--- src/rtl/tone_div_ctrl_if.sv ---
// ----------------------------------------------------------------------------
// tone_div_ctrl_if
// Command channel for one tone divider voice.
//   cmd_valid : command present (master -> slave)
//   cmd_ready : slave can take a command this cycle (slave -> master)
//   cmd_gate  : 1 = note on / retune, 0 = note off
//   cmd_div   : divide parameter N, half period = N+1 clk cycles
// The master must keep cmd_* stable while cmd_valid=1 and cmd_ready=0.
// ----------------------------------------------------------------------------
interface tone_div_ctrl_if #(
    parameter int WIDTH = 16
);
    logic             cmd_valid;
    logic             cmd_ready;
    logic             cmd_gate;
    logic [WIDTH-1:0] cmd_div;

    modport master (
        output cmd_valid,
        output cmd_gate,
        output cmd_div,
        input  cmd_ready
    );

    modport slave (
        input  cmd_valid,
        input  cmd_gate,
        input  cmd_div,
        output cmd_ready
    );
endinterface

--- src/rtl/tone_div_ctrl.sv ---
// ----------------------------------------------------------------------------
// tone_div_ctrl
// Programmable square-tone divider for one synthesizer voice. Note-on,
// retune and note-off commands arrive over a valid/ready channel; divide
// changes and note-off only take effect at half-period boundaries so the
// tone never shows a runt pulse.
//
// Ports:
//   clk      : system clock, rising edge
//   rst_n    : asynchronous active-low reset
//   cmd      : command channel (slave side of tone_div_ctrl_if)
//   tone_out : square tone, period 2*(cur_div+1) cycles
//   tick     : one-cycle pulse coincident with each new tone_out value
//   active   : high whenever a note is sounding or finishing
//   cur_div  : divide value currently in effect
// ----------------------------------------------------------------------------
module tone_div_ctrl #(
    parameter int          WIDTH   = 16,
    parameter int unsigned RST_DIV = 1
) (
    input  logic             clk,
    input  logic             rst_n,
    tone_div_ctrl_if.slave   cmd,
    output logic             tone_out,
    output logic             tick,
    output logic             active,
    output logic [WIDTH-1:0] cur_div
);

    // IDLE: silent.  RUN: sounding, accepting commands.
    // PEND: retune waiting for the next boundary.
    // STOP: note-off waiting to finish a complete period.
    localparam logic [1:0] S_IDLE = 2'd0;
    localparam logic [1:0] S_RUN  = 2'd1;
    localparam logic [1:0] S_PEND = 2'd2;
    localparam logic [1:0] S_STOP = 2'd3;

    logic [1:0]       state;
    logic [WIDTH-1:0] count;
    logic [WIDTH-1:0] pend_div;
    logic             boundary;
    logic             accept;

    // Commands are only taken when no deferred action is outstanding, so a
    // pending retune or note-off can never be overwritten.
    assign cmd.cmd_ready = (state == S_IDLE) || (state == S_RUN);
    assign accept        = cmd.cmd_valid && cmd.cmd_ready;
    assign active        = (state != S_IDLE);

    // The counter wraps by comparison rather than overflow, so a divide of
    // all ones needs no extra counter bit.
    assign boundary = (count == cur_div);

    // NOTE: sequential state uses non-blocking assignments so every register
    // samples the pre-edge values of the others, independent of statement
    // order; the reset branch is in the sensitivity list because rst_n is
    // asynchronous and must clear the outputs without waiting for a clock.
    always_ff @(posedge clk or negedge rst_n) begin
        if (!rst_n) begin
            state    <= S_IDLE;
            tone_out <= 1'b0;
            tick     <= 1'b0;
            count    <= '0;
            cur_div  <= WIDTH'(RST_DIV);
            pend_div <= '0;
        end else if (state == S_IDLE) begin
            tone_out <= 1'b0;
            tick     <= 1'b0;
            count    <= '0;
            // A note-off while idle is consumed with no effect.
            if (accept && cmd.cmd_gate) begin
                cur_div <= cmd.cmd_div;
                state   <= S_RUN;
            end
        end else begin
            // Counter runs identically in RUN, PEND and STOP.
            if (boundary) begin
                count    <= '0;
                tone_out <= ~tone_out;
                tick     <= 1'b1;
            end else begin
                count    <= count + WIDTH'(1);
                tick     <= 1'b0;
            end

            case (state)
                S_RUN: begin
                    // An accept on a boundary still toggles with the old
                    // divide above; the command acts from the next boundary.
                    if (accept) begin
                        if (cmd.cmd_gate) begin
                            pend_div <= cmd.cmd_div;
                            state    <= S_PEND;
                        end else begin
                            state    <= S_STOP;
                        end
                    end
                end
                S_PEND: begin
                    if (boundary) begin
                        cur_div <= pend_div;
                        state   <= S_RUN;
                    end
                end
                S_STOP: begin
                    // Leave only on the falling edge so the note always ends
                    // on a complete period; a rising boundary stays here.
                    if (boundary && tone_out) begin
                        state <= S_IDLE;
                    end
                end
                default: begin
                    state <= S_IDLE;
                end
            endcase
        end
    end

endmodule
--- src/flat_wrapper.sv ---
// flat-port wrapper written by rule: the top's interface ports become plain ports
module tone_div_ctrl_flat 
#(
    parameter int          WIDTH   = 16,
    parameter int unsigned RST_DIV = 1
)
  (clk, rst_n, tone_out, tick, active, cur_div, cmd_cmd_valid, cmd_cmd_gate, cmd_cmd_div, cmd_cmd_ready);
  tone_div_ctrl_if #(.WIDTH(WIDTH)) cmd_i ();
  input  logic clk;
  input  logic rst_n;
  output logic tone_out;
  output logic tick;
  output logic active;
  output logic [WIDTH-1:0] cur_div;
  input wire logic [$bits(cmd_i.cmd_valid)-1:0] cmd_cmd_valid;
  input wire logic [$bits(cmd_i.cmd_gate)-1:0] cmd_cmd_gate;
  input wire logic [$bits(cmd_i.cmd_div)-1:0] cmd_cmd_div;
  output wire logic [$bits(cmd_i.cmd_ready)-1:0] cmd_cmd_ready;
  assign cmd_i.cmd_valid = cmd_cmd_valid;
  assign cmd_i.cmd_gate = cmd_cmd_gate;
  assign cmd_i.cmd_div = cmd_cmd_div;
  assign cmd_cmd_ready = cmd_i.cmd_ready;
  tone_div_ctrl #(.WIDTH(WIDTH), .RST_DIV(RST_DIV)) u_core (.clk(clk), .rst_n(rst_n), .cmd(cmd_i), .tone_out(tone_out), .tick(tick), .active(active), .cur_div(cur_div));
endmodule
--- config.mk ---
export PLATFORM = asap7
export DESIGN_NAME = tone_div_ctrl_flat
export DESIGN_NICKNAME = d
export VERILOG_FILES = /design/src/rtl/tone_div_ctrl_if.sv /design/src/rtl/tone_div_ctrl.sv /design/src/flat_wrapper.sv
export SDC_FILE = /design/constraint.sdc
export NUM_CORES = 1
export LEC_CHECK = 0
export ABC_AREA = 1
export BUFFER_PORTS_ARGS = -buffer_cell BUFx3_ASAP7_75t_R
export CAP_MARGIN = 20
export CORE_MARGIN = 0.5
export CORE_UTILIZATION = 61
export CORNER = TC
export CTS_BUF_LIST = BUFx8_ASAP7_75t_R
export DETAILED_ROUTE_END_ITERATION = 8
export PLACE_DENSITY = 0.93
export SLEW_MARGIN = 5
export SYNTH_ARGS = -nofsm -noshare
export SYNTH_HDL_FRONTEND = slang
export SYNTH_SLANG_ARGS = --single-unit
--- constraint.sdc ---
# times in ps, capacitances in fF
create_clock -name clk -period 390 [get_ports clk]
set_input_delay 78 -clock clk [delete_from_list [all_inputs] [get_ports clk]]
set_output_delay 78 -clock clk [all_outputs]
set_load 1 [all_outputs]
# Word-level counts from Yosys, hierarchy flattened
# Index checks and enable logic that the tools add are counted.
# W data, S select, Z words.
# word_totals
reg_bits,52
inputBits,20
out_inout_bits,20
# classes
n_addsub,1
n_eq_ne,8
mux,17
bitwise,2
n_reduce_logical,11
# op_table
op,count
$mux W16,6
$add A16 B1 Y16 const B,1
$eq A16 B16 Y1,1
$mux W2,5
$ne A3 B1 Y1 const B,3
$reduce_and A4 Y1,2
$pmux W2 S3,1
$reduce_bool A2 Y1,3
$mux W1,5
$eq A2 B2 Y1 const B,2
$logic_and A1 B1 Y1,3
$reduce_and A3 Y1,1
$eq A2 B1 Y1 const B,1
$logic_not A2 Y1,1
$ne A2 B2 Y1 const B,1
$not A1 Y1,2
$logic_or A1 B1 Y1,1

# Depth between registers and ports, before layout
# depth
depth_word,6
depth_mapped,10

# Worst setup path before layout
# Ideal clock, no wire load.
# synth_timing
path_type,register to register
startpoint,register u_core.count[0]
endpoint,register u_core.cur_div[0]
arrival_time_ps,284.6
slack_ps,85.9
path_stages_with_launch,11
path_buffers,2
synth_period_minus_slack_ps,304.1
cell_sequence,DFFASRHQNx1 XOR2x1 NOR2x1 NAND2x1 NOR2x1 AO21x1 BUFx6f NAND2x2 BUFx12f NAND2x2 NAND2x2
# synth_via
elab_chain_len,3
# synth_rtl
item,line_no,rtl
"start, declared",tone_div_ctrl.sv:39,logic [WIDTH-1:0] count;
"start signal, assigned",tone_div_ctrl.sv:82,count <= count + WIDTH'(1);
$eq A16 B16 Y1,tone_div_ctrl.sv:52,assign boundary = (count == cur_div);
$reduce_bool A2 Y1 (no line),--,
$reduce_and A3 Y1 (no line),--,
"end signal, assigned",tone_div_ctrl.sv:64,cur_div <= WIDTH'(RST_DIV);
"end signal, assigned",tone_div_ctrl.sv:72,cur_div <= cmd.cmd_div;
"end signal, assigned",tone_div_ctrl.sv:101,cur_div <= pend_div;
"end, declared",tone_div_ctrl.sv:27,output logic [WIDTH-1:0] cur_div
# Every way passes these cells.
# A chain may end at the register's enable or synchronous reset.

# Worst setup path after layout
# layout_timing
startpoint,register u_core.count[0]
endpoint,register u_core.cur_div[2]
# Same word-level chain as after synthesis.

==> results.py <==
metrics = {
    "sta": {
        "max_freq_ghz": 2.92,
        "worstMarginPinSlew_ps": 180,
        "finalHoldViolCount": 0,
        "holdWs_ps": 45.5,
        "slew_headroom_pct": 43.7,
        "period_share_pct": 87.7,
        "tns_ps": 0,
        "slew_violations": 0,
        "skew_ps": 3.22,
        "setup_viol": 0,
        "final.min_clock_period_ps": 342,
        "rsz0062_at_grt": "no",
    },
    "synth": {
        "synth-async-reset-ratio_pct": 100,
        "ys.flop_type": "DFFASRHQNx1",
        "syn_area_um2": 49.6,
        "synth_cells": 340,
        "yosys_warnings": 1,
        "ys_seq_area_share_pct": 39.8,
        "yosysUniqueCellTypes": 31,
        "syn_area_per_cell_um2": 0.146,
        "ys_seq_elements": 52,
    },
    "clock_tree": {
        "tritoncts": "done",
        "cts_root_buffer": "BUFx8",
        "clockBufferDepth": 2,
        "cts_buffers": 5,
        "clock_sinks": 52,
        "hold_buffers": 0,
        "insertion_delay_ps": 50,
        "cts_htree_levels": 2,
        "postCtsSetupRepairBufs": 0,
        "clkTransAtPathRegs_ps": 20,
        "cts_resized": 0,
    },
    "die": {
        "fp.dieArea_um2": 100,
        "initial_core_util_pct": 62.1,
        "die_w_um": 10.0,
        "io_pins": 40,
        "rows": 33,
        "core_area_um2": 79.9,
        "die_height_um": 10.0,
    },
    "global_route": {
        "grt_pass1_wl_um": 1320,
        "grt-ovfl-total": 0,
        "grt_pass1_vias": 2915,
        "grt_max_degree": 53,
        "grt_use_total_pct": 10.4,
    },
    "route": {
        "drtIter0Drc": 61,
        "drtAntennaViolNets": 0,
        "drt-total-wl_um": 783,
        "routed_via_density": 6.03,
        "wire_per_inst_um": 1.58,
        "drc": 0,
        "vias": 2996,
        "drt-pass1-iter-count": 3,
    },
    "run": {
        "maxCapViolCount": 0,
    },
    "critical_path": {
        "required_ps": 434,
        "cp_slowest_cell": "DFFASRHQNx1",
        "path_class": "reg2reg",
        "max_stage_delay_ps": 88,
        "crit_chain": "XNOR2x1, NAND2x1, NOR2x1, NAND2x2, NOR2x2, NOR2x2, NOR2x2, NAND2x2, NAND2x2",
        "worstSetupEndpointType": "register",
        "regToRegSetupSlack_ps": 48,
        "critical_path_peak_fanout": 16,
        "critPathLaunchType": "register",
        "cp.arrival_ps": 386,
    },
    "final_layout": {
        "fillerInstances": 353,
        "post-route-util_pct": 72.0,
        "antenna_cells": 0,
        "nNetsFinal": 450,
        "syn2layout_area_growth_pct": 16.0,
        "stdcell_area_um2": 57.5,
        "drive_gt1_share_pct": 29.0,
    },
    "min_path": {
        "hold_path.class": "in2async",
    },
    "status": {
        "status": "completed",
    },
    "power_and_ir_drop": {
        "ir_worst_vdd_mv": 3.79,
        "p_leak_uw": 0.0386,
        "power-per-cell-area_nw_per_um2": 15400,
    },
    "place": {
        "gp_congestion": 0.594,
        "postPlaceCellArea_um2": 56.2,
        "post-dp-hpwl_um": 610,
        "io_buffers": 39,
    },
}
==> sequential cells by signal (all words and copies together) (netlist names) <==
register         cells
u_core.count        16
u_core.cur_div      16
u_core.pend_div     16
u_core.state         2
u_core.tick          1
u_core.tone_out      1
==> logic make-up (layout without fill, tap and decap cells) <==
kind of cell | Yosys count | count (layout) | synth area share, %
other | 1 | 52 | 0.0882
flip-flops | 52 | 52 | 39.8
buffers and inverters | 47 | 87 | 5.62
AND/OR/NAND/NOR | 157 | 157 | 34.5
AO/OA/AOI/OAI | 53 | 53 | 10.1
XOR/XNOR | 30 | 30 | 9.94
==> layout by cell type (no fill, tap or decap), drive strengths merged, types with 8 or more instances in the layout <==
master	netlist	routed
TIEHI	1	52
BUF	9	47
DFFASRHQN	52	52
INV	38	40
NOR2	60	60
XOR2	17	17
AND3	8	8
XNOR2	13	13
NAND2	69	69
AO21	41	41
==> cells in the mapped netlist (2+ instances only) <==
library cell | n | area, um^2
AND2x2 | 5 | 0.437
AND3x1 | 8 | 0.700
AO21x1 | 41 | 3.59
AOI21x1 | 6 | 0.700
BUFx12f | 2 | 0.525
BUFx2 | 6 | 0.437
DFFASRHQNx1 | 52 | 19.7
INVx1 | 37 | 1.62
NAND2x1 | 34 | 2.97
NAND2x2 | 35 | 5.10
NAND3x1 | 4 | 0.642
NOR2x1 | 53 | 4.64
NOR2x2 | 7 | 1.02
OAI21x1 | 4 | 0.467
OR3x1 | 4 | 0.350
XNOR2x2 | 12 | 1.92
XOR2x1 | 7 | 1.22
XOR2x2 | 10 | 1.60
==> worst paths after layout <==
kind	from	to	cells past startpoint
min in group clk	cmd_cmd_div[0]	u_core.pend_div[0]	2
max in group asynchronous	rst_n	u_core.cur_div[0]	1
hold reg to reg	u_core.tone_out	u_core.tone_out	1
setup / recovery	u_core.count[0]	u_core.cur_div[2]	9
setup reg to reg	u_core.count[0]	u_core.cur_div[2]	9
hold / removal	rst_n	u_core.count[5]	1
==> metal layers <==
layer | vias up | track usage, % | wire length (um)
M5 | 0 | 2.46 | 22
M7 | - | 0 | 0
M6 | 0 | 0 | 0
M2 | 1650 | 22.5 | 272
M1 | 1162 | - | -
M3 | 145 | 23.6 | 441
M4 | 39 | 1.84 | 46
==> cell type report <==
class / count / area [um^2] / area share [%]
multi-input cells: 240 / 27.0 / 47.0
flip-flops and latches: 52 / 19.7 / 34.3
repair buffers: 41 / 3.59 / 6.24
tie cells: 52 / 2.27 / 3.96
well taps: 66 / 1.92 / 3.35
inverters: 38 / 1.68 / 2.92
clock buffers: 6 / 1.05 / 1.83
clock inverters: 2 / 0.233 / 0.406
==> stage by stage <==
step / total power [uW] / instances / worst slack [ps]
CTS: 887 / 497 / 47.8
floorplan: 697 / 391 / 85.9
finish: 886 / 497 / 48.0
global placement: 762 / 489 / 59.1
global route: 915 / 497 / 37.1
detailed placement: 775 / 489 / 49.5
==> worst max-delay path, delay by kind of cell (launching register included) <==
family	cells	cell delay, ps
simple gates	8	202
xor+xnor	1	35
flops	1	88
==> power breakdown <==
group | switching [uW] | total [uW] | internal (uW)
logic | 229 | 466 | 237
registers | 75.8 | 308 | 232
clock network | 55.7 | 112 | 56.3
total | 361 | 886 | 525
No activity file was read; power rests on OpenSTA's default activity.
